$ cat src/rtl/lcd_pkg.sv
// Shared constants, render-state type and segment decoder for the LCD digit renderer.
package lcd_pkg;

    localparam int FB_COLS    = 128;
    localparam int FB_PAGES   = 8;
    localparam int FB_BYTES   = 1024;
    localparam int ADDR_W     = 13;
    localparam int GLYPH_W    = 8;
    localparam int NUM_DIGITS = 5;

    typedef enum logic [0:0] {
        IDLE = 1'b0,
        SCAN = 1'b1
    } render_state_e;

    // Hex digit to seven-segment pattern, bit order {a,b,c,d,e,f,g}.
    function automatic logic [6:0] seg_decode(input logic [3:0] nibble);
        logic [6:0] segs;
        case (nibble)
            4'h0: segs = 7'h7E;
            4'h1: segs = 7'h30;
            4'h2: segs = 7'h6D;
            4'h3: segs = 7'h79;
            4'h4: segs = 7'h33;
            4'h5: segs = 7'h5B;
            4'h6: segs = 7'h5F;
            4'h7: segs = 7'h70;
            4'h8: segs = 7'h7F;
            4'h9: segs = 7'h7B;
            4'hA: segs = 7'h77;
            4'hB: segs = 7'h1F;
            4'hC: segs = 7'h4E;
            4'hD: segs = 7'h3D;
            4'hE: segs = 7'h4F;
            default: segs = 7'h47;
        endcase
        return segs;
    endfunction

endpackage

$ cat src/rtl/lcd_font_rom.sv
// Combinational 8x16 hex font. Glyphs are drawn as single-pixel seven-segment
// figures inside columns 1..6 / rows 1..14, leaving a blank border so adjacent
// digits stay visually separated. half=0 covers rows 0..7, half=1 rows 8..15;
// bit j of the output byte is row (8*half + j).
module lcd_font_rom
    import lcd_pkg::*;
(
    input  logic [3:0] i_nibble,
    input  logic [2:0] i_col,
    input  logic       i_half,
    output logic [7:0] o_byte
);

    logic [6:0] w_segs;
    logic       w_horiz;
    logic       w_left;
    logic       w_right;

    assign w_segs  = seg_decode(i_nibble);
    assign w_horiz = (i_col >= 3'd1) && (i_col <= 3'd6);
    assign w_left  = (i_col == 3'd1);
    assign w_right = (i_col == 3'd6);

    // Assemble the column byte from whichever segments cross this column/half.
    always_comb begin
        o_byte = 8'h00;
        if (!i_half) begin
            if (w_horiz && w_segs[6]) o_byte |= 8'h02;   // a: row 1
            if (w_left  && w_segs[1]) o_byte |= 8'hFE;   // f: rows 1..7
            if (w_right && w_segs[5]) o_byte |= 8'hFE;   // b: rows 1..7
        end else begin
            if (w_horiz && w_segs[0]) o_byte |= 8'h01;   // g: row 8
            if (w_horiz && w_segs[3]) o_byte |= 8'h40;   // d: row 14
            if (w_left  && w_segs[1]) o_byte |= 8'h01;   // f: row 8
            if (w_left  && w_segs[2]) o_byte |= 8'h7F;   // e: rows 8..14
            if (w_right && w_segs[5]) o_byte |= 8'h01;   // b: row 8
            if (w_right && w_segs[4]) o_byte |= 8'h7F;   // c: rows 8..14
        end
    end

endmodule

$ cat src/rtl/lcd_digit_renderer.sv
// Rewrites the whole 128x64 page-organised framebuffer, one byte per clock,
// showing number_on_digitron as five hex glyphs. A frame is triggered by reset,
// by refresh_req, or by the displayed value differing from the latched copy.
module lcd_digit_renderer
    import lcd_pkg::*;
#(
    parameter int X0     = 44,
    parameter int PAGE0  = 3,
    parameter int INVERT = 0
) (
    input  logic              clk,
    input  logic              rst_n,
    input  logic [19:0]       number_on_digitron,
    input  logic              refresh_req,
    output logic              ram_we,
    output logic [ADDR_W-1:0] ram_addr,
    output logic [7:0]        ram_wdata,
    output logic              busy,
    output logic              frame_done
);

    localparam logic [6:0] X0_C     = 7'(X0);
    localparam logic [7:0] X_END    = 8'(X0 + GLYPH_W * NUM_DIGITS);
    localparam logic [2:0] PG_LO    = 3'(PAGE0);
    localparam logic [2:0] PG_HI    = 3'(PAGE0 + 1);
    localparam logic [7:0] INV_MASK = (INVERT != 0) ? 8'hFF : 8'h00;
    localparam logic [9:0] LAST_LOC = 10'(FB_BYTES - 1);

    render_state_e r_state, w_state_nxt;
    logic [2:0]    r_page, w_page_nxt;
    logic [6:0]    r_col, w_col_nxt;
    logic [19:0]   r_shown, w_shown_nxt;
    logic          r_pending, w_pending_nxt;
    logic          r_we, w_we_nxt;
    logic [7:0]    r_wdata, w_wdata_nxt;
    logic          r_busy;
    logic          r_done, w_done_nxt;

    // Location being output now, and the location whose byte is prepared for the next cycle.
    logic [9:0]    w_loc_cur, w_loc_inc, w_loc;
    logic [19:0]   w_src;
    logic [2:0]    w_pg;
    logic [6:0]    w_cl;
    logic [5:0]    w_rel;
    logic          w_in_glyph;
    logic          w_half;
    logic [3:0]    w_nibble;
    logic [7:0]    w_glyph;
    logic [7:0]    w_pix;

    assign w_loc_cur = {r_page, r_col};
    assign w_loc_inc = w_loc_cur + 10'd1;
    // At frame start the first byte uses address 0 and the value being latched this edge.
    assign w_loc     = (r_state == IDLE) ? 10'd0 : w_loc_inc;
    assign w_src     = (r_state == IDLE) ? number_on_digitron : r_shown;
    assign w_pg      = w_loc[9:7];
    assign w_cl      = w_loc[6:0];
    assign w_rel     = 6'(w_cl - X0_C);
    assign w_half    = (w_pg == PG_HI);
    assign w_in_glyph = ((w_pg == PG_LO) || (w_pg == PG_HI))
                      && (w_cl >= X0_C) && ({1'b0, w_cl} < X_END);

    // Select the digit nibble for the glyph slot; slot 0 is the leftmost (MS) nibble.
    always_comb begin
        w_nibble = 4'h0;
        case (w_rel[5:3])
            3'd0:    w_nibble = w_src[19:16];
            3'd1:    w_nibble = w_src[15:12];
            3'd2:    w_nibble = w_src[11:8];
            3'd3:    w_nibble = w_src[7:4];
            3'd4:    w_nibble = w_src[3:0];
            default: w_nibble = 4'h0;
        endcase
    end

    lcd_font_rom u_font (
        .i_nibble (w_nibble),
        .i_col    (w_rel[2:0]),
        .i_half   (w_half),
        .o_byte   (w_glyph)
    );

    assign w_pix = (w_in_glyph ? w_glyph : 8'h00) ^ INV_MASK;

    // Next-state and next-output logic for the IDLE/SCAN render FSM.
    always_comb begin
        w_state_nxt   = r_state;
        w_page_nxt    = r_page;
        w_col_nxt     = r_col;
        w_shown_nxt   = r_shown;
        w_pending_nxt = r_pending | refresh_req | (number_on_digitron != r_shown);
        w_we_nxt      = 1'b0;
        w_wdata_nxt   = 8'h00;
        w_done_nxt    = 1'b0;
        case (r_state)
            IDLE: begin
                if (r_pending) begin
                    // Latching the value consumes any mismatch; only a coincident refresh survives.
                    w_state_nxt   = SCAN;
                    w_shown_nxt   = number_on_digitron;
                    w_pending_nxt = refresh_req;
                    w_page_nxt    = 3'd0;
                    w_col_nxt     = 7'd0;
                    w_we_nxt      = 1'b1;
                    w_wdata_nxt   = w_pix;
                end
            end
            SCAN: begin
                if (w_loc_cur == LAST_LOC) begin
                    w_state_nxt = IDLE;
                    w_done_nxt  = 1'b1;
                    w_page_nxt  = 3'd0;
                    w_col_nxt   = 7'd0;
                end else begin
                    {w_page_nxt, w_col_nxt} = w_loc_inc;
                    w_we_nxt    = 1'b1;
                    w_wdata_nxt = w_pix;
                end
            end
            default: w_state_nxt = IDLE;
        endcase
    end

    // FSM state register.
    always_ff @(posedge clk or negedge rst_n) begin
        if (!rst_n) begin
            r_state <= IDLE;
        end else begin
            r_state <= w_state_nxt;
        end
    end

    // Counters, latched value, pending flag and registered outputs.
    always_ff @(posedge clk or negedge rst_n) begin
        if (!rst_n) begin
            r_page    <= 3'd0;
            r_col     <= 7'd0;
            r_shown   <= 20'h00000;
            r_pending <= 1'b1;
            r_we      <= 1'b0;
            r_wdata   <= 8'h00;
            r_busy    <= 1'b0;
            r_done    <= 1'b0;
        end else begin
            r_page    <= w_page_nxt;
            r_col     <= w_col_nxt;
            r_shown   <= w_shown_nxt;
            r_pending <= w_pending_nxt;
            r_we      <= w_we_nxt;
            r_wdata   <= w_wdata_nxt;
            r_busy    <= w_we_nxt;
            r_done    <= w_done_nxt;
        end
    end

    assign ram_we     = r_we;
    assign ram_addr   = ADDR_W'({r_page, r_col});
    assign ram_wdata  = r_wdata;
    assign busy       = r_busy;
    assign frame_done = r_done;

endmodule
$ cat config.mk
export PLATFORM = asap7
export DESIGN_NAME = lcd_digit_renderer
export DESIGN_NICKNAME = d
export VERILOG_FILES = /design/src/rtl/lcd_pkg.sv /design/src/rtl/lcd_font_rom.sv /design/src/rtl/lcd_digit_renderer.sv
export SDC_FILE = /design/constraint.sdc
export NUM_CORES = 1
export LEC_CHECK = 0
export ABC_AREA = 1
export BUFFER_PORTS_ARGS = -buffer_cell BUFx2_ASAP7_75t_R
export CAP_MARGIN = 0
export CORE_ASPECT_RATIO = 0.6
export CORE_MARGIN = 1.2
export CORE_UTILIZATION = 54
export CORNER = BC
export CTS_CLUSTER_DIAMETER = 5
export DETAILED_ROUTE_END_ITERATION = 8
export HOLD_SLACK_MARGIN = 10.0
export PLACE_DENSITY = 0.8
export SYNTH_ARGS = -nofsm -noshare
export SYNTH_HDL_FRONTEND = slang
export SYNTH_SLANG_ARGS = --single-unit
export TNS_END_PERCENT = 1
$ cat constraint.sdc
# times in ps, capacitances in fF
create_clock -name clk -period 775 [get_ports clk]
set_input_delay 38.75 -clock clk [delete_from_list [all_inputs] [get_ports clk]]
set_output_delay 38.75 -clock clk [all_outputs]
set_load 2 [all_outputs]
$ cat asap7_excerpts/config.mk
# Some lines of asap7/config.mk
# A value set with ?= is a default, which the design's own settings replace.
export DONT_USE_CELLS          = *x1p*_ASAP7* *xp*_ASAP7*
export DONT_USE_CELLS          += SDF* ICG*
export IO_PLACER_H             ?= M4
export IO_PLACER_V             ?= M5
export PLACE_DENSITY ?= 0.60
export MIN_ROUTING_LAYER       ?= M2
export MIN_CLK_ROUTING_LAYER   ?= M4
export MAX_ROUTING_LAYER       ?= M7
$ cat asap7_excerpts/tech.lef
# Some lines of asap7/lef/asap7_tech_1x_201209.lef
LAYER M2
  TYPE ROUTING ;
  DIRECTION HORIZONTAL ;
  WIDTH 0.018 ;
  PITCH 0.045 0.036 ;
END M2
LAYER M3
  TYPE ROUTING ;
  DIRECTION VERTICAL ;
  PITCH 0.036 ;
  WIDTH 0.018 ;
END M3
LAYER M4
  TYPE ROUTING ;
  DIRECTION HORIZONTAL ;
  PITCH 0.048 ;
  WIDTH 0.024 ;
END M4
LAYER M5
  TYPE ROUTING ;
  DIRECTION VERTICAL ;
  PITCH 0.048 ;
  WIDTH 0.024 ;
END M5
LAYER M6
  TYPE ROUTING ;
  DIRECTION HORIZONTAL ;
  PITCH 0.064 ;
  WIDTH 0.032 ;
END M6
LAYER M7
  TYPE ROUTING ;
  DIRECTION VERTICAL ;
  PITCH 0.064 ;
  WIDTH 0.032 ;
  TYPE ROUTING ;
  DIRECTION VERTICAL ;
END M7
# Some lines of asap7/lef/asap7sc7p5t_28_R_1x_220121a.lef
SITE asap7sc7p5t
  CLASS CORE ;
  SIZE 0.054 BY 0.270 ;
END asap7sc7p5t
$ cat asap7_excerpts/setRC.tcl
# Some lines of asap7/setRC.tcl
# kohm/um and fF/um, for estimates until the routed wires are extracted.
set_layer_rc -layer M2 -resistance 4.62311E-02 -capacitance 1.84542E-01
set_layer_rc -layer M3 -resistance 3.63251E-02 -capacitance 1.53955E-01
set_layer_rc -layer M4 -resistance 2.03083E-02 -capacitance 1.89434E-01
set_layer_rc -layer M5 -resistance 1.93005E-02 -capacitance 1.71593E-01
set_layer_rc -layer M6 -resistance 1.18619E-02 -capacitance 1.76146E-01
set_layer_rc -layer M7 -resistance 1.25311E-02 -capacitance 1.47030E-01
set_wire_rc -signal -resistance 3.23151E-02 -capacitance 1.73323E-01
set_wire_rc -clock -resistance 5.13971E-02 -capacitance 1.44549E-01
$ cat asap7_excerpts/cells.lib
/* Excerpt of the cell library that the flow read, with its values unchanged. It holds, for a
   selection of cell families, the type with the most total area after synthesis of run 1. Some
   cells of the worst setup path after synthesis of run 1 are included. Some of that path's arcs
   have their delay table, in full. The other tables are samples, cut to their first index points.
   All files have the units and conditions of the first. Everything else is left out. */
/* asap7/lib/NLDM/asap7sc7p5t_AO_RVT_FF_nldm_211120.lib.gz */
library (asap7sc7p5t_AO_RVT_FF_nldm_211120) {
  delay_model : table_lookup;
  capacitive_load_unit (1,ff);
  leakage_power_unit : "1pW";
  time_unit : "1ps";
  voltage_unit : "1V";
  input_threshold_pct_fall : 50;
  input_threshold_pct_rise : 50;
  nom_temperature : 0;
  nom_voltage : 0.77;
  output_threshold_pct_fall : 50;
  output_threshold_pct_rise : 50;
  slew_lower_threshold_pct_fall : 10;
  slew_lower_threshold_pct_rise : 10;
  slew_upper_threshold_pct_fall : 90;
  slew_upper_threshold_pct_rise : 90;
  operating_conditions (PVT_0P77V_0C) {
    process : 1;
    temperature : 0;
    voltage : 0.77;
  }
  cell (AO21x1_ASAP7_75t_R) {
    area : 0.08748;
    leakage_power () {
      value : 82.0151;
    }
    pin (Y) {
      direction : output;
      function : "(A1 * A2) + (B)";
    }
    pin (A1) {
      direction : input;
      capacitance : 0.620008;
    }
    pin (A2) {
      direction : input;
      capacitance : 0.634173;
    }
    pin (B) {
      direction : input;
      capacitance : 0.634463;
    }
  }
}
/* asap7/lib/NLDM/asap7sc7p5t_INVBUF_RVT_FF_nldm_220122.lib.gz */
library (asap7sc7p5t_INVBUF_RVT_FF_nldm_211120) {
  lu_table_template (delay_template_7x7_x1) {
    variable_1 : input_net_transition;
    variable_2 : total_output_net_capacitance;
  }
  cell (INVx4_ASAP7_75t_R) {
    area : 0.08748;
    pin (Y) {
      direction : output;
      function : "!A";
      timing () {
        related_pin : "A";
        timing_sense : negative_unate;
        timing_type : combinational;
        cell_fall (delay_template_7x7_x1) {
          index_1 ("5, 10, 20, 40, 80, 160, 320");
          index_2 ("2.88, 5.76, 11.52, 23.04, 46.08, 92.16, 184.32");
          values ( \
            "4.56909, 6.31053, 9.6692, 16.4272, 29.8841, 56.7932, 110.66", \
            "5.67323, 7.83062, 11.2904, 18.0819, 31.5197, 58.4424, 112.362", \
            "7.1301, 9.94438, 14.2799, 21.2275, 34.5798, 61.6014, 115.509", \
            "8.92144, 12.7233, 18.5092, 27.2137, 41.056, 68.0348, 121.801", \
            "11.0377, 16.0549, 23.7121, 35.4565, 53.0595, 80.7491, 134.192", \
            "13.2269, 19.9638, 30.1492, 45.7458, 69.2429, 104.854, 160.627", \
            "14.8096, 23.8453, 37.647, 58.6585, 90.0325, 136.844, 208.009" \
          );
        }
      }
    }
    pin (A) {
      direction : input;
      capacitance : 2.5933;
    }
  }
}
/* asap7/lib/NLDM/asap7sc7p5t_OA_RVT_FF_nldm_211120.lib.gz */
library (asap7sc7p5t_OA_RVT_FF_nldm_211120) {
  lu_table_template (delay_template_7x7_x1) {
    variable_1 : input_net_transition;
    variable_2 : total_output_net_capacitance;
  }
  cell (OAI21x1_ASAP7_75t_R) {
    area : 0.11664;
    leakage_power () {
      value : 91.5746;
    }
    pin (Y) {
      direction : output;
      function : "(!A1 * !A2) + (!B)";
      timing () {
        related_pin : "A1";
        timing_sense : negative_unate;
        timing_type : combinational;
        cell_rise (delay_template_7x7_x1) {
          index_1 ("5, 10, 20, 40, 80, 160, 320");
          index_2 ("0.72, 1.44, 2.88, 5.76, 11.52, 23.04, 46.08");
          values ( \
            "7.6241, 9.54004, 13.247, 20.5936, 35.1885, 64.3767, 122.719", \
            "9.12952, 11.0154, 14.7337, 22.0504, 36.7651, 65.9289, 124.215", \
            "11.6419, 13.9745, 17.9575, 25.3339, 39.8842, 68.9281, 127.262", \
            "15.0582, 18.0923, 23.2044, 31.831, 46.4458, 75.3441, 133.735", \
            "19.9028, 23.8258, 30.5066, 41.588, 58.9753, 88.3953, 146.111", \
            "27.3357, 32.2726, 40.6349, 55.1452, 78.124, 113.971, 172.629", \
            "39.0794, 45.3435, 56.0742, 74.0835, 104.022, 150.002, 223.298" \
          );
        }
      }
    }
    pin (A1) {
      direction : input;
      capacitance : 1.23921;
    }
    pin (A2) {
      direction : input;
      capacitance : 1.07892;
    }
    pin (B) {
      direction : input;
      capacitance : 1.37889;
    }
  }
}
/* asap7/lib/NLDM/asap7sc7p5t_SIMPLE_RVT_FF_nldm_211120.lib.gz */
library (asap7sc7p5t_SIMPLE_RVT_FF_nldm_250407) {
  cell (NAND2x1_ASAP7_75t_R) {
    area : 0.08748;
    cell_leakage_power : 73.0228;
    leakage_power () {
      value : 73.0228;
    }
    pin (Y) {
      direction : output;
      function : "(!A) + (!B)";
    }
    pin (A) {
      direction : input;
      capacitance : 1.07898;
    }
    pin (B) {
      direction : input;
      capacitance : 1.08055;
    }
  }
  cell (NOR2x1_ASAP7_75t_R) {
    area : 0.08748;
    cell_leakage_power : 45.8729;
    leakage_power () {
      value : 45.8729;
    }
    pin (Y) {
      direction : output;
      function : "(!A * !B)";
    }
    pin (A) {
      direction : input;
      capacitance : 1.08944;
    }
    pin (B) {
      direction : input;
      capacitance : 1.10419;
    }
  }
}
/* asap7/lib/NLDM/asap7sc7p5t_SEQ_RVT_FF_nldm_220123.lib */
library (asap7sc7p5t_SEQ_RVT_FF_nldm_220123) {
  power_lut_template (passive_power_template_7x1) {
    variable_1 : input_transition_time;
  }
  cell (DFFASRHQNx1_ASAP7_75t_R) {
    area : 0.37908;
    leakage_power () {
      value : 190.671;
    }
    pin (QN) {
      direction : output;
      function : "IQN";
    }
    pin (CLK) {
      direction : input;
      capacitance : 0.503152;
      internal_power () {
        when : "(!D * !RESETN * !SETN * !QN)";
        rise_power (passive_power_template_7x1) {
          index_1 ("5, 10, 20");
          values ( \
            "0.3345, 0.32966, 0.324972" \
          );
        }
      }
    }
    pin (D) {
      direction : input;
      capacitance : 0.623429;
    }
    pin (RESETN) {
      direction : input;
      capacitance : 0.802909;
    }
    pin (SETN) {
      direction : input;
      capacitance : 1.16446;
    }
    ff (IQN,IQNN) {
      clear : "!SETN";
      clocked_on : "CLK";
      next_state : "!D";
      preset : "!RESETN";
    }
  }
}
## Word level (Yosys, flattened, before mapping)

Memories as Yosys holds them, arrays and structs flattened.
Cells that the tools add are included.

| word-level totals | value |
|---|---|
| bits in registers | 41 |
| ROM bits | 112 |
| memories kept | 1 |
| bits of input ports | 23 |
| output and inout bits | 24 |
| logic and storage cells | 72 |

| operators by class | value |
|---|---|
| eq/ne operators | 11 |
| multiplexer cells | 31 |
| reductions and logical operators | 13 |
| bitwise operators | 3 |
| add/sub/neg operators | 2 |
| $lt $le $gt $ge | 4 |

Memories:

| memory | words | bits a word | rd ports | clocked after Yosys merged registers in | write ports | RTL line | text |
|---|---|---|---|---|---|---|---|
| (no name shown) | 16 | 7 | 1 | 0 | 0 | lcd_pkg.sv:19 | `case (nibble)` |

Operators with widths:

| cell | number |
|---|---|
| $mux 8 | 7 |
| $mux 7 | 5 |
| $mux 20 | 1 |
| $ne 20x20->1 | 1 |
| $pmux 4 s5 | 1 |
| $pmux 8 s2 | 1 |
| $pmux 7 s2 | 1 |
| $add 10x1->10 const B | 1 |
| $eq 10x10->1 const B | 1 |
| $logic_and 1x1->1 | 10 |
| $mux 10 | 1 |
| $eq 3x2->1 const B | 3 |
| $eq 3x3->1 const B | 3 |
| $mux 1 | 9 |
| $ge 7x6->1 const B | 1 |
| $lt 7x7->1 const B | 1 |
| $eq 3x1->1 const B | 2 |
| $mux 3 | 2 |
| $pmux 3 s2 | 1 |
| $sub 6x6->6 const B | 1 |
| $ge 3x1->1 const B | 1 |
| $le 3x3->1 const B | 1 |
| $logic_not 3->1 | 1 |
| $mux 2 | 1 |
| 6 further kinds | 7 |

## Longest topological paths before layout

Gate-level depths: netlist of run 1.
An unclocked memory read counts as a cell.

| depth | value |
|---|---|
| word-level depth | 18 |
| depth in mapped cells | 19 |
| mapped depth without buffers | 18 |

## Cells and area by module

Synthesis of run 1 repeated with hierarchy kept, for this count alone.

| second synthesis, totals | value |
|---|---|
| cell total of the unflattened synthesis | 388 |
| area total of the unflattened synthesis | 50.286 um2 |

By module, submodules not included:

| module | area an instance (um2) | instances | seq. area each (um2) | cells each |
|---|---|---|---|---|
| lcd_digit_renderer | 43.740 | 1 | 15.542 | 328 |
| lcd_font_rom | 6.546 | 1 | 0.000 | 60 |

## Worst setup path before layout of run 1

No wires, ideal clock.

| timing path | value |
|---|---|
| kind | register -> register |
| from | reg r_col[1] |
| to | reg r_wdata[1], in the netlist ram_wdata[1] |
| data required time | 759.6 ps |
| path slack | 446.3 ps |
| cell stages (with the launch flop) | 16 |
| arrival time | 313.3 ps |
| library setup time | 15.4 ps |
| buffers on the path | 0 |
| period minus slack after synthesis | 328.7 ps |
| path through | DFFASRHQNx1 -> NOR2x2 -> NAND2x2 -> INVx4 -> NOR2x2 -> NAND2x2 -> NAND2x2 -> XOR2x2 -> NAND3x1 -> NAND2x1 -> NOR3x2 -> OAI21x1 -> NOR3x1 -> NOR2x1 -> OAI21x1 -> NAND3x1 |

| between the ends | value |
|---|---|
| word-level cells in the longest chain between the ends | 14 |
| elaborated cells on any way between the ends | 38 |
| classes of those cells | 2 x add/sub; 4 x order compare; 9 x eq/ne; 12 x mux; 10 x reduce/logical; 1 x memory |

RTL lines:

| element | RTL line | text |
|---|---|---|
| start: declaration | lcd_digit_renderer.sv:31 | `logic [6:0] r_col, w_col_nxt;` |
| start signal: assignment | lcd_digit_renderer.sv:146 | `r_col <= w_col_nxt;` |
| $add 10x1->10 | lcd_digit_renderer.sv:52 | `assign w_loc_inc = w_loc_cur + 10'd1;` |
| $mux 10 | lcd_digit_renderer.sv:54 | `assign w_loc = (r_state == IDLE) ? 10'd0 : w_loc_inc;` |
| $sub 6x6->6 | lcd_digit_renderer.sv:58 | `assign w_rel = 6'(w_cl - X0_C);` |
| $eq 3x3->1, or another cell as far along | lcd_digit_renderer.sv:66 | `case (w_rel[5:3])` |
| $pmux 4 s5 | lcd_digit_renderer.sv:66 |  |
| $mem_v2 16x7 | -- |  |
| $logic_and 1x1->1 | lcd_font_rom.sv:28 | `if (w_horiz && w_segs[6]) o_byte \|= 8'h02;` |
| $mux 2 | lcd_font_rom.sv:28 |  |
| $mux 8 | lcd_font_rom.sv:29 | `if (w_left && w_segs[1]) o_byte \|= 8'hFE;` |
| $mux 8 | lcd_font_rom.sv:30 | `if (w_right && w_segs[5]) o_byte \|= 8'hFE;` |
| $mux 8 | lcd_font_rom.sv:27 | `if (!i_half) begin` |
| $mux 8 | lcd_digit_renderer.sv:83 | `assign w_pix = (w_in_glyph ? w_glyph : 8'h00) ^ INV_MASK;` |
| $mux 8 (on tied branches) | lcd_digit_renderer.sv:109, lcd_digit_renderer.sv:97 |  |
| $pmux 8 s2 * | lcd_digit_renderer.sv:95 | `case (r_state)` |
| via w_wdata_nxt[1] | lcd_digit_renderer.sv:35 | `logic [7:0] r_wdata, w_wdata_nxt;` |
| end signal: assignment | lcd_digit_renderer.sv:150 | `r_wdata <= w_wdata_nxt;` |
| end: declaration | lcd_digit_renderer.sv:35 |  |

The timed path passes the listed nets; every way through them passes the cells marked *.
A chain may end at the register's enable or synchronous reset.

## The excerpt's cells in the synthesized netlist of run 1

Cells by type:

| library cell | number | total area (um2) |
|---|---|---|
| DFFASRHQNx1 | 38 | 14.405 |
| NOR2x1 | 67 | 5.861 |
| AO21x1 | 55 | 4.811 |
| NAND2x1 | 39 | 3.412 |
| OAI21x1 | 23 | 2.683 |
| INVx4 | 1 | 0.087 |
| other types (28) | 163 | 17.583 |
| total | 386 | 48.843 |

## Worst setup path after synthesis of run 1, arc by arc

No wires, ideal clock.

| launch | value |
|---|---|
| kind | register -> register |
| launch clock arrival | 0.0 ps |

Arcs:

| library cell | pins | edge in and out | input slew (ps) | fanout | load capacitance (fF) | arc delay (ps) | arrival at the output (ps) |
|---|---|---|---|---|---|---|---|
| DFFASRHQNx1 | CLK -> QN | rise -> rise | 0.0 | 5 | 6.29 | 56.0 | 56.0 |
| NOR2x2 | A -> Y | rise -> fall | 46.8 | 5 | 8.34 | 26.8 | 82.8 |
| NAND2x2 | B -> Y | fall -> rise | 32.7 | 2 | 4.01 | 17.7 | 100.5 |
| INVx4 | A -> Y | rise -> fall | 20.8 | 2 | 3.50 | 7.8 | 108.3 |
| NOR2x2 | A -> Y | fall -> rise | 9.3 | 2 | 2.84 | 9.8 | 118.1 |
| NAND2x2 | B -> Y | rise -> fall | 14.5 | 6 | 7.63 | 14.4 | 132.5 |
| NAND2x2 | A -> Y | fall -> rise | 23.6 | 7 | 5.99 | 20.2 | 152.7 |
| XOR2x2 | A -> Y | rise -> rise | 25.8 | 5 | 6.01 | 36.1 | 188.8 |
| NAND3x1 | A -> Y | rise -> fall | 22.3 | 2 | 3.60 | 15.7 | 204.5 |
| NAND2x1 | B -> Y | fall -> rise | 25.9 | 1 | 2.90 | 19.0 | 223.5 |
| NOR3x2 | A -> Y | rise -> fall | 23.5 | 6 | 5.35 | 17.1 | 240.6 |
| OAI21x1 | A1 -> Y | fall -> rise | 27.4 | 3 | 3.28 | 21.0 | 261.5 |
| NOR3x1 | A -> Y | rise -> fall | 28.4 | 1 | 1.10 | 12.6 | 274.1 |
| NOR2x1 | B -> Y | fall -> rise | 16.2 | 1 | 1.24 | 10.3 | 284.4 |
| OAI21x1 | A1 -> Y | rise -> fall | 13.2 | 4 | 5.24 | 16.6 | 301.0 |
| NAND3x1 | A -> Y | fall -> rise | 28.6 | 1 | 0.62 | 12.3 | 313.3 |

| end of the path | value |
|---|---|
| arrival time | 313.3 ps |
| data required time | 759.6 ps |
| path slack | 446.3 ps |

==> run summary, run 1 <==
The count of endpoints failing setup in the final report is 0. The vertical die dimension came out at 9.77 um. The worst hold path begins at number_on_digitron[13]. The critical path in this run is classified as reg -> reg. The cell area after layout came out at 55.0 um^2. The root buffer cell is BUFx4. Sorting the synthesized cells by area gives the leading types as DFFASRHQNx1, NOR2x1, AO21x1, NAND2x1, OAI21x1. The portion of the clock cycle consumed by the worst path in the final layout is 0.576. The clock arrives with 3.14 ps of skew.

Across the whole layout, storage elements account for 14.4 um^2. The area share of the largest cell type after synthesis is 0.295. The average vias per placed instance came out at 6.89. The kind of start point of the critical path is a flip-flop. The total negative slack for setup checks is 0 ps. The achievable clock frequency came out at 2240 MHz. The required time of the critical path came out at 804 ps. For this block, wires on M2 add up to 399 um. The floorplan die area is 143 um^2.

The per-instance average area after synthesis is 0.127 um^2. The number of buffers inserted by port buffering is 43. The area of placed instances is 53.7 um^2. Detailed placement finished with a half-perimeter wire length of 759 um.

The arithmetic-cell share of the synthesized area counting full adders, half adders and majority gates came out at 0. Buffers inserted during clock tree synthesis total 5. Across every metal layer, demand over resource in global routing totals 0.0842.

The number of antenna cells inserted is 0. Summed over all layers, the routed wires come to 953 um. The via count of the first global-routing pass is 3337.

The final-stage net count came out at 484. In this run the worst path has a maximum fanout of 51. The power density over the cells is 8990 mW/mm^2. The worst path arrival time is 476 ps. The global-route wire length before repair is 1580 um. The clock sink total came out at 38. The flow ran to the end, and the final reports show no timing, DRC or antenna violations. The total number of placement rows is 26. The hold violation total from the final report is 0. The kind of capture point of the worst setup path is a flip-flop. The complex-gate fraction of the synthesized area came out at 0.228. The worst-case headroom to the max-slew limit came out at 0.587. Entering global routing, the biggest net connects 52 pins.

The fill cell total of the finished layout came out at 494. The clock passes through at most 2 buffers. The synthesized instance count is 386. In this run the worst setup path begins at busy. The slew at the pin with the worst max-slew slack came out at 132 ps.

The number of design-rule violations left by the first detailed-router iteration is 106. The number of slew-limit violations in the final report came out at 0. The chip width came out at 14.7 um. The synthesized flop and latch total is 38.

The area of the core is 85.7 um^2. The clock period minus final worst setup slack came out at 446 ps. Dividing the detail-routed wire length by the instance count gives 1.85 um. The post-CTS clock slew at the launch and capture registers of the worst setup and hold paths came out at 18 ps.

The number of distinct library cells after synthesis came out at 34. The biggest area contributor in the post-synthesis netlist is DFFASRHQNx1. The M4 wire length came out at 102 um. By area, the combinational part of the netlist is dominated by simple AND/OR/NAND/NOR gates. For this run the aggregate overflow at the end of global routing stands at 0. For this design the static power due to leakage is 29.5 nW. The I/O pin count is 47. The DRC violations left came out at 0. In this run the worst hold path is classified as in -> reg. The xor and xnor area share after synthesis came out at 0.0328. In this run the critical register-to-register path is launched from busy.

The via count of the routed design came out at 3541. The routed length on M3 is 415 um. The deepest level of the CTS H-tree is 2. IR analysis of the VDD net gives a maximum drop of 2.87 mV.

The area fraction in and, or, nand and nor cells after synthesis came out at 0.374. The post-synthesis cell area is 48.8 um^2. The multi-input combinational cells in the finished layout cover a total of 31.0 um^2.

The max-capacitance violation count is 0. The number of search-and-repair iterations in the first detailed-routing pass came out at 4. The ratio of cells with drive above 1 in the final layout is 0.245. The starting utilization of the core area is 0.570. Among all flip-flop cells after synthesis, the most frequent one is DFFASRHQNx1. For the worst-skew pair, the clock arrives at the later sink with an insertion delay of 43 ps. The count of nets left with antenna violations once routing finished came out at 0. The congestion estimate from routability-driven global placement came to 0.588.

The number of warnings printed during yosys synthesis is 1. The proportion of synthesized chip area in sequential cells came out at 0.295. The number of standard cells in the layout, taps in and fillers out came out at 514. Compared with the post-synthesis result, the final layout area differs by 12.6%. Setup repair after global routing left no endpoint under its margin. TritonCTS built the clock tree.

The post-synthesis async set-or-reset flop share is 1.00. After detailed placement, the design holds a cell count of 502.
-- layer usage --
| metal | up-vias | global-route usage | part of all wire |
|---|---|---|---|
| M1 | 1380 | - | - |
| M2 | 1933 | 0.213 | 0.42 |
| M3 | 193 | 0.146 | 0.44 |
| M4 | 33 | 0.0293 | 0.11 |
| M5 | 2 | 0.0245 | 0.037 |
| M6 | 0 | 0 | 0 |
| M7 | - | 0 | 0 |
-- logic make-up after synthesis --
kind of cell | after synthesis
buffers and inverters | 56
flip-flops | 38
AND/OR/NAND/NOR | 171
AO/OA/AOI/OAI | 109
other | 2
XOR/XNOR | 10
-- final cells by class --
type | count | area share
tie cells | 41 | 0.0326
repair buffers | 49 | 0.0655
inverters | 36 | 0.0310
flip-flops and latches | 38 | 0.262
multi-input cells | 290 | 0.563
well taps | 52 | 0.0276
clock buffers | 8 | 0.0180
-- placed cells by master, fill, tap and decap left out, drive strengths merged, types with 10 or more instances in the layout --
| cell | n |
|---|---|
| AOI21 | 15 |
| INV | 36 |
| NAND3 | 11 |
| BUF | 57 |
| NOR2 | 76 |
| NAND2 | 50 |
| XOR2 | 10 |
| TIEHI | 38 |
| DFFASRHQN | 38 |
| OAI21 | 23 |
| AO21 | 55 |
-- registers in the layout (all words and copies together) (netlist names) --
name and count:
busy 1, frame_done 1, r_col 7, r_page 3
r_pending 1, r_shown 20, ram_wdata 5
-- stage by stage --
| stage | hold WS, ps | utilization | setup slack [ps] | power, mW |
|---|---|---|---|---|
| global route | 10.3 | 0.642 | 317 | 0.515 |
| global placement | 54.0 | 0.627 | 362 | 0.433 |
| finish | 11.5 | 0.642 | 329 | 0.494 |
| floorplan | 13.0 | - | 446 | 0.402 |
| CTS | 10.2 | 0.640 | 348 | 0.495 |
| detailed placement | 53.9 | 0.627 | 352 | 0.438 |
-- final timing paths --
| path | end | slack (ps) | cells past startpoint |
|---|---|---|---|
| setup reg to reg | ram_wdata[6] | 329 | 15 |
| setup / recovery | ram_wdata[6] | 329 | 15 |
| hold / removal | r_shown[13] | 12 | 2 |
| min in group asynchronous | frame_done | 15 | 1 |
| max in group asynchronous | r_pending | 706 | 1 |
| hold reg to reg | r_page[0] | 56 | 2 |
-- Yosys cell counts, types with 9 or more instances --
cell type	number
INVx1	29
AOI21x1	15
NOR2x2	9
NAND2x1	39
NOR2x1	67
NAND3x1	9
NAND2x2	11
BUFx2	17
OAI21x1	23
XOR2x2	10
DFFASRHQNx1	38
AO21x1	55
-- power breakdown --
part           internal (mW)  switching, mW  total (mW)
registers             0.0697         0.0178      0.0875
logic                  0.124          0.226       0.350
clock network         0.0315         0.0250      0.0566
-- worst max-delay path, stage by stage (launching register included) --
cell         delay [ps]
DFFASRHQNx1          41
BUFx3                49
INVx1                65
NAND2x2              30
NOR2x2               14
NAND2x2              19
NAND2x2              16
XOR2x2               39
NOR3x1               19
NOR2x1               19
NAND3x2              19
NOR2x2               17
NOR3x1               16
NOR2x1               11
OAI21x1              17
NAND3x1              14
-- what timing repair did --
| item | in CTS | in global routing |
|---|---|---|
| gates resized for setup | 0 | 0 |
| setup endpoints to repair | 0 | 0 |
| hold endpoints to repair | 1 | 3 |
| setup buffers | 0 | 0 |
| hold buffers | 1 | 3 |
Power figures use the tool's default switching activity.
==> run 2: changes to the inputs <==
==> constraint.sdc (replaced) <==
# times in ps, capacitances in fF
create_clock -name clk -period 445 [get_ports clk]
set_input_delay 22.25 -clock clk [delete_from_list [all_inputs] [get_ports clk]]
set_output_delay 22.25 -clock clk [all_outputs]
set_load 2 [all_outputs]
==> run 2 against run 1 <==
- power increased by 75%
- first-iteration DRC count fell by 4.7%
- sequential share of layout area decreased by 1.3 points
- largest cell class unchanged
==> run summary, run 2 (synthesis results as in run 1) <==
Run status: finished, final reports clean (unchanged). The pin count of the biggest net entering global routing is 47 (was 52). The clock tree from TritonCTS is built (unchanged). The type of the setup path with the least slack is reg -> reg (unchanged).

The average vias per placed instance came out at 6.83 (was 6.89). The worst setup margin came to 72.3 ps (was 329 ps). The net switching fraction of the power came out at 0.540 (was 0.543).

The via count of the routed design is 3778 (was 3541). The worst path arrival time is 402 ps (was 476 ps). The placed wire-length estimate after detailed placement came out at 748 um (was 759 um). The final-stage net count came to 523 (was 484).

The clock sink total is 38 (unchanged). The internal power summed over all cells is 399 uW (was 226 uW). The aggregate global routing overflow is 0 (unchanged). The power density over the cells came out at 15000 mW/mm^2 (was 8990 mW/mm^2). The area added between synthesis and finish is 18.4% (was 12.6%). The reg-to-reg setup timing slack is 72 ps (was 329 ps). The clock period minus final worst setup slack came out at 373 ps (was 446 ps).

The worst ir drop on vdd was 4.47 mV (was 2.87 mV). The deepest level of the CTS H-tree was 2 (unchanged). The post-CTS setup-driven buffer insertion count came to 0 (unchanged). The multi-input logic area is 31.0 um^2 (unchanged).

The root buffer cell is BUFx4 (unchanged). The post-CTS clock slew at the launch and capture registers of the worst setup and hold paths is 19 ps (was 18 ps). The M2 wire length was 407 um (was 399 um). The mean routed wirelength per cell is 1.75 um (was 1.85 um). The vertical die dimension is 9.77 um (unchanged).

The number of slew-limit violations in the final report is 0 (unchanged). The worst hold-check slack came to 11.8 ps (was 11.5 ps). Commonest non-fill, non-tap cells in the layout: BUFx2, NOR2x1, AO21x1 (was NOR2x1, AO21x1, BUFx2). The number of design-rule violations left by the first detailed-router iteration is 101 (was 106). The DRC violations left is 0 (unchanged). The static leakage came out at 31.2 nW (was 29.5 nW). The chip width was 14.7 um (unchanged). The count of endpoints failing setup in the final report came out at 0 (unchanged). The routed length on M3 came to 414 um (was 415 um). The floorplan die area is 143 um^2 (unchanged). The worst-skew pair later-pin latency came out at 43 ps (about the same). The total number of placement rows came out at 26 (unchanged). The last weighted congestion value of the routability-driven placer came to 0.584 (was 0.588). The path class of the lowest-slack min-delay path was in -> async (was in -> reg). The kind of capture point of the worst setup path is a flip-flop (unchanged).

The area of placed instances came out at 53.7 um^2 (unchanged). The remaining number of nets flagged by the antenna check after routing was 0 (unchanged). Setup repair after global routing missed its margin: no (unchanged).

The routed wire length came out at 970 um (was 953 um). The kind of start point of the critical path was a flip-flop (unchanged). The overall global routing resource usage was 0.0859 (was 0.0842). The total negative slack for setup checks came to 0 ps (unchanged).

The TritonCTS buffer count was 5 (unchanged). The biggest fanout along the worst timing path is 12 (was 51). The achievable clock frequency came to 2680 MHz (was 2240 MHz). The worst-case headroom to the max-slew limit is 0.558 (was 0.587).

The starting utilization of the core area came to 0.570 (unchanged). The share of total power in sequential cells is 0.176 (was 0.177). The portion of the clock cycle consumed by the worst path in the final layout is 0.838 (was 0.576). The count of cells along the worst register-to-register path came out at 14 (was 15). The required time of the critical path was 474 ps (was 804 ps). The via count of the first global-routing pass came to 3463 (was 3337).

The area of the core was 85.7 um^2 (unchanged). The worst slack at placement came to 77.1 ps (was 352 ps). The number of gates resized after cts came out at 0 (unchanged). The count of hold buffers inserted by post-cts repair came out at 43 (was 1). The register ranked first by flip-flop count is r_shown (unchanged).

The register area is 14.4 um^2 (unchanged). The slew at the pin with the worst max-slew slack came out at 142 ps (was 132 ps). The net load switching power came out at 467 uW (was 269 uW). The capture point of the worst reg-to-reg path is ram_wdata[1] (was ram_wdata[6]). The worst-case clock buffer depth was 2 (unchanged). The fraction of power consumed by combinational cells came out at 0.710 (was 0.709). The final worst clock skew is 3.12 ps (was 3.14 ps).

The proportion of power drawn by the clock network came out at 0.114 (about the same). The final cell utilization of the core is 0.675 (was 0.642). The max-capacitance violation count came out at 0 (unchanged). The fill cell total of the finished layout came to 475 (was 494). The global-route wire length before repair came out at 1610 um (was 1580 um).

The ratio of cells with drive above 1 in the final layout is 0.303 (was 0.245). The number of antenna cells inserted is 0 (unchanged). The M4 wire length came out at 114 um (was 102 um). The total placed cells including tap cells is 502 (unchanged). The flip-flop count of the largest register, all copies and words added came out at 20 (unchanged). The hold violation total from the final report is 0 (unchanged). The I/O pin count came to 47 (unchanged).

The number of search-and-repair iterations in the first detailed-routing pass is 4 (unchanged). The number of buffers inserted by port buffering came out at 43 (unchanged). The cell area after layout came to 57.9 um^2 (was 55.0 um^2). The worst reg2reg path startpoint is busy (unchanged). The total design power is 866 uW (was 494 uW).

The most common library cell in the layout ignoring fill and taps is BUFx2 (was NOR2x1). The number of standard cells in the layout, taps in and fillers out was 553 (was 514).
run 2: cell type report:
class | instances | share of cell area
inverter | 36 | 0.0295
clock buffer | 8 | 0.0171
multi-input combinational | 290 | 0.536
timing repair buffer | 88 | 0.111
sequential | 38 | 0.249
tie | 41 | 0.0310
tap | 52 | 0.0262
run 2: power groups by stage:
| stage | clock network, mW | registers (mW) | logic, mW |
|---|---|---|---|
| floorplan | 0 | 0.148 | 0.551 |
| global placement | 0 | 0.154 | 0.600 |
| detailed placement | 0 | 0.155 | 0.606 |
| CTS | 0.100 | 0.152 | 0.616 |
| global route | 0.104 | 0.154 | 0.646 |
| finish | 0.0990 | 0.152 | 0.615 |
run 2: per-layer routing:
metal | share of wire | up-vias | global-route usage
M1 | - | 1458 | -
M2 | 0.42 | 2048 | 0.227
M3 | 0.43 | 239 | 0.144
M4 | 0.12 | 33 | 0.0268
M5 | 0.034 | 0 | 0.0242
M6 | 0 | 0 | 0
M7 | 0 | - | 0
run 2: worst max-delay path, stage by stage (launching register included):
cell and delay, ps:
DFFASRHQNx1 63, INVx1 46, NAND2x2 27, NOR2x2 13, NAND2x2 19, NAND2x2 15, XOR2x2 38, NAND2x2 14
OAI21x1 20, NOR3x2 24, AOI21x1 19, OAI21x1 11, AOI21x1 12, OAI21x1 18, NAND3x1 14
run 2: worst max-delay path by stage:
stage                        start      endpoint  slack [ps]  cells after the start
final                         busy  ram_wdata[1]          72                     14
after CTS                     busy  ram_wdata[6]          74                     14
after global placement        busy  ram_wdata[1]          88                     13
after detailed placement      busy  ram_wdata[6]          77                     14
after global routing          busy  ram_wdata[1]          54                     14
after floorplan           r_col[1]  ram_wdata[1]         116                     15
==> run 3: changes to the inputs <==
--- a/config.mk
+++ b/config.mk
@@ -15,7 +15,7 @@
 export CTS_CLUSTER_DIAMETER = 5
 export DETAILED_ROUTE_END_ITERATION = 8
 export HOLD_SLACK_MARGIN = 10.0
-export PLACE_DENSITY = 0.8
+export PLACE_DENSITY = 0.82
 export SYNTH_ARGS = -nofsm -noshare
 export SYNTH_HDL_FRONTEND = slang
 export SYNTH_SLANG_ARGS = --single-unit
==> constraint.sdc (replaced) <==
# times in ps, capacitances in fF
create_clock -name clk -period 310 [get_ports clk]
set_input_delay 15.5 -clock clk [delete_from_list [all_inputs] [get_ports clk]]
set_output_delay 15.5 -clock clk [all_outputs]
set_load 2 [all_outputs]
==> run 3 against run 2 <==
- the run now ends with setup timing unresolved
- first-iteration DRC count shrank 12%
- largest cell class unchanged
- final cell count is 9.6% higher
- critical path type unchanged
- highest routed layer unchanged
- design area rose by 8.6%
- die area is the same
- largest power group unchanged
- combinational power rose by 79%
==> run summary, run 3 (synthesis results as in run 1) <==
The buffers plus inverters on the worst setup path is 4 (was 1). The achievable clock frequency is 3080 MHz (was 2680 MHz). The startpoint identified for the worst hold timing path is number_on_digitron[7]. The total design power came out at 1.45 mW (was 866 uW).

The number of cells traversed by the worst hold path came out at 4. The floorplan die area was 143 um^2 (unchanged). The portion of the clock cycle consumed by the worst path in the final layout is 1.05 (was 0.838). The area of placed instances came to 58.0 um^2 (was 53.7 um^2). The starting utilization of the core area came to 0.570 (unchanged). The hold violation total from the final report came out at 0 (unchanged). The worst ir drop on vdd is 8.77 mV (was 4.47 mV). The overall global routing resource usage is 0.0927 (was 0.0859).

The root buffer cell is BUFx4 (unchanged). The final worst clock skew is 2.60 ps (was 3.12 ps). The most common cell type on the critical path is BUFx3 (was NAND2x2). The remaining number of nets flagged by the antenna check after routing came out at 0 (unchanged). The max-capacitance violation count came out at 0 (unchanged). The number of design-rule violations left by the first detailed-router iteration is 89 (was 101). The kind of start point of the critical path was a flip-flop (unchanged). The I/O pin count is 47 (unchanged). The pin count of the biggest net entering global routing came out at 46 (was 47).

The worst-skew pair later-pin latency is 43 ps (about the same). The average vias per placed instance is 6.59 (was 6.83). The post-CTS clock slew at the launch and capture registers of the worst setup and hold paths is 18 ps (was 19 ps). The placed wire-length estimate after detailed placement is 798 um (was 748 um). The biggest fanout along the worst timing path came out at 6 (was 12). The total number of placement rows is 26 (unchanged).

The clock period minus final worst setup slack is 324 ps (was 373 ps). The worst hold path terminates at r_shown[7]. The routed wire length is 1050 um (was 970 um). The mean routed wirelength per cell is 1.73 um (was 1.75 um).

Critical path cell sequence: BUFx3 -> OAI21x1 -> BUFx3 -> NAND3x1 -> NAND2x1 -> NAND2x1 -> BUFx3 -> NOR2x1 -> OAI21x1 -> NOR2x1 -> NOR2x1 -> NAND3x2 -> BUFx3 -> NAND2x1 -> AO21x1 -> AO21x1 -> OAI21x1 (was INVx1 -> NAND2x2 -> NOR2x2 -> NAND2x2 -> NAND2x2 -> XOR2x2 -> NAND2x2 -> OAI21x1 -> NOR3x2 -> AOI21x1 -> OAI21x1 -> AOI21x1 -> OAI21x1 -> NAND3x1). Commonest non-fill, non-tap cells in the layout: BUFx2, NOR2x1, AO21x1 (unchanged). The worst setup margin was -14.2 ps (was 72.3 ps). The via count of the routed design was 3995 (was 3778). The slowest cell on the critical path is DFFASRHQNx1 (unchanged). The slew at the pin with the worst max-slew slack is 90.0 ps (was 142 ps). The type of the setup path with the least slack is reg -> reg (unchanged). The static leakage was 36.4 nW (was 31.2 nW). The final-stage net count came to 576 (was 523). The DRC violations left came out at 0 (unchanged). Setup repair after global routing missed its margin: yes (was no). The power density over the cells came out at 23100 mW/mm^2 (was 15000 mW/mm^2). The ratio of cells with drive above 1 in the final layout was 0.372 (was 0.303).

The area added between synthesis and finish was 28.7% (was 18.4%). The worst reg2reg path startpoint is r_col[0] (was busy). The aggregate global routing overflow is 0 (unchanged).

The final cell utilization of the core is 0.734 (was 0.675). The longest individual stage delay on the worst path is 53 ps (was 63 ps). The count of endpoints failing setup in the final report came out at 5 (was 0). The path class of the lowest-slack min-delay path is in -> reg (was in -> async). The worst slack at placement came to -10.9 ps (was 77.1 ps). The last weighted congestion value of the routability-driven placer was 0.576 (was 0.584). The reg-to-reg setup timing slack came out at -14 ps (was 72 ps).

The clock sink total is 38 (unchanged). The clock tree from TritonCTS was built (unchanged). The number of search-and-repair iterations in the first detailed-routing pass came out at 4 (unchanged). Run status: finished, violations left (was finished, final reports clean).

The kind of capture point of the worst setup path was a flip-flop (unchanged). The cell area after layout is 62.9 um^2 (was 57.9 um^2). The gate family responsible for the most delay along the worst path is simple AND/OR/NAND/NOR gates (unchanged). The deepest level of the CTS H-tree is 2 (unchanged). The chip width came out at 14.7 um (unchanged). The checks that failed: setup timing.

The area of the core came out at 85.7 um^2 (unchanged). The worst path arrival time is 355 ps (was 402 ps). The most common library cell in the layout ignoring fill and taps is BUFx2 (unchanged).

The flip-flop count of the largest register, all copies and words added came out at 20 (unchanged). The worst-case clock buffer depth came out at 2 (unchanged). The number of slew-limit violations in the final report is 0 (unchanged). The number of antenna cells inserted came to 0 (unchanged). The register ranked first by flip-flop count was r_shown (unchanged). The number of buffers inserted by port buffering was 43 (unchanged). The vertical die dimension was 9.77 um (unchanged). The TritonCTS buffer count is 5 (unchanged). The global-route wire length before repair was 1740 um (was 1610 um). The count of cells along the worst register-to-register path was 17 (was 14). The capture point of the worst reg-to-reg path is ram_wdata[0] (was ram_wdata[1]). The worst-case headroom to the max-slew limit is 0.719 (was 0.558). The required time of the critical path came out at 341 ps (was 474 ps).

The via count of the first global-routing pass was 3737 (was 3463).
run 3: cell types whose count changed in the layout (fill, tap and decap cells not counted), sizes merged:
cell / change
BUF: +53
run 3: final cells by class:
class / count / area (um^2)
inverters: 36 / 1.72
clock buffers: 8 / 0.991
repair buffers: 141 / 11.4
multi-input cells: 290 / 31.1
tie cells: 41 / 1.79
well taps: 52 / 1.52
fillers: 462 / 22.8
flip-flops and latches: 38 / 14.4
run 3: metrics by stage:
stage                     cells  hold slack, ps  setup TNS, ps
after floorplan             425           -10.3          -73.8
after global placement      547            30.5          -9.94
after detailed placement    547            30.3          -41.1
after CTS                   604            10.6          -49.1
after global routing        606            10.3           -113
final                       606            10.9          -59.4
run 3: how the worst max path moves through the flow:
stage,startpoint,to,depth (start not counted)
after global placement,r_col[1],ram_wdata[6],19
final,r_col[0],ram_wdata[0],17
after global routing,r_col[0],ram_wdata[6],17
after detailed placement,r_col[0],ram_wdata[6],16
after CTS,r_col[1],ram_wdata[6],15
after floorplan,r_col[1],ram_wdata[1],16
run 3: layer usage:
layer,GRT usage,wire (um),up-vias
M1,-,-,1564
M2,0.235,407,2132
M3,0.164,469,264
M4,0.0338,145,35
M5,0.0205,28,0
M6,0,0,0
M7,0,0,-
run 3: report_power, final:
part           total, mW  internal, mW  switching [mW]
Clock              0.142        0.0788          0.0629
Combinational       1.10         0.475           0.627
Sequential         0.205         0.174          0.0305
Total               1.45         0.728           0.721
run 3: what timing repair did:
action	4_1_cts	5_1_grt
hold buffers	47	0
setup buffers	2	2
gates resized for setup	3	1
setup endpoints to repair	5	5
endpoints found under the hold margin	58	0
pin swaps	8	9
run 3: worst min-delay path, cell delays in order:
cell	delay (ps)
BUFx2	10
BUFx2	14
BUFx2	13
AO21x1	14
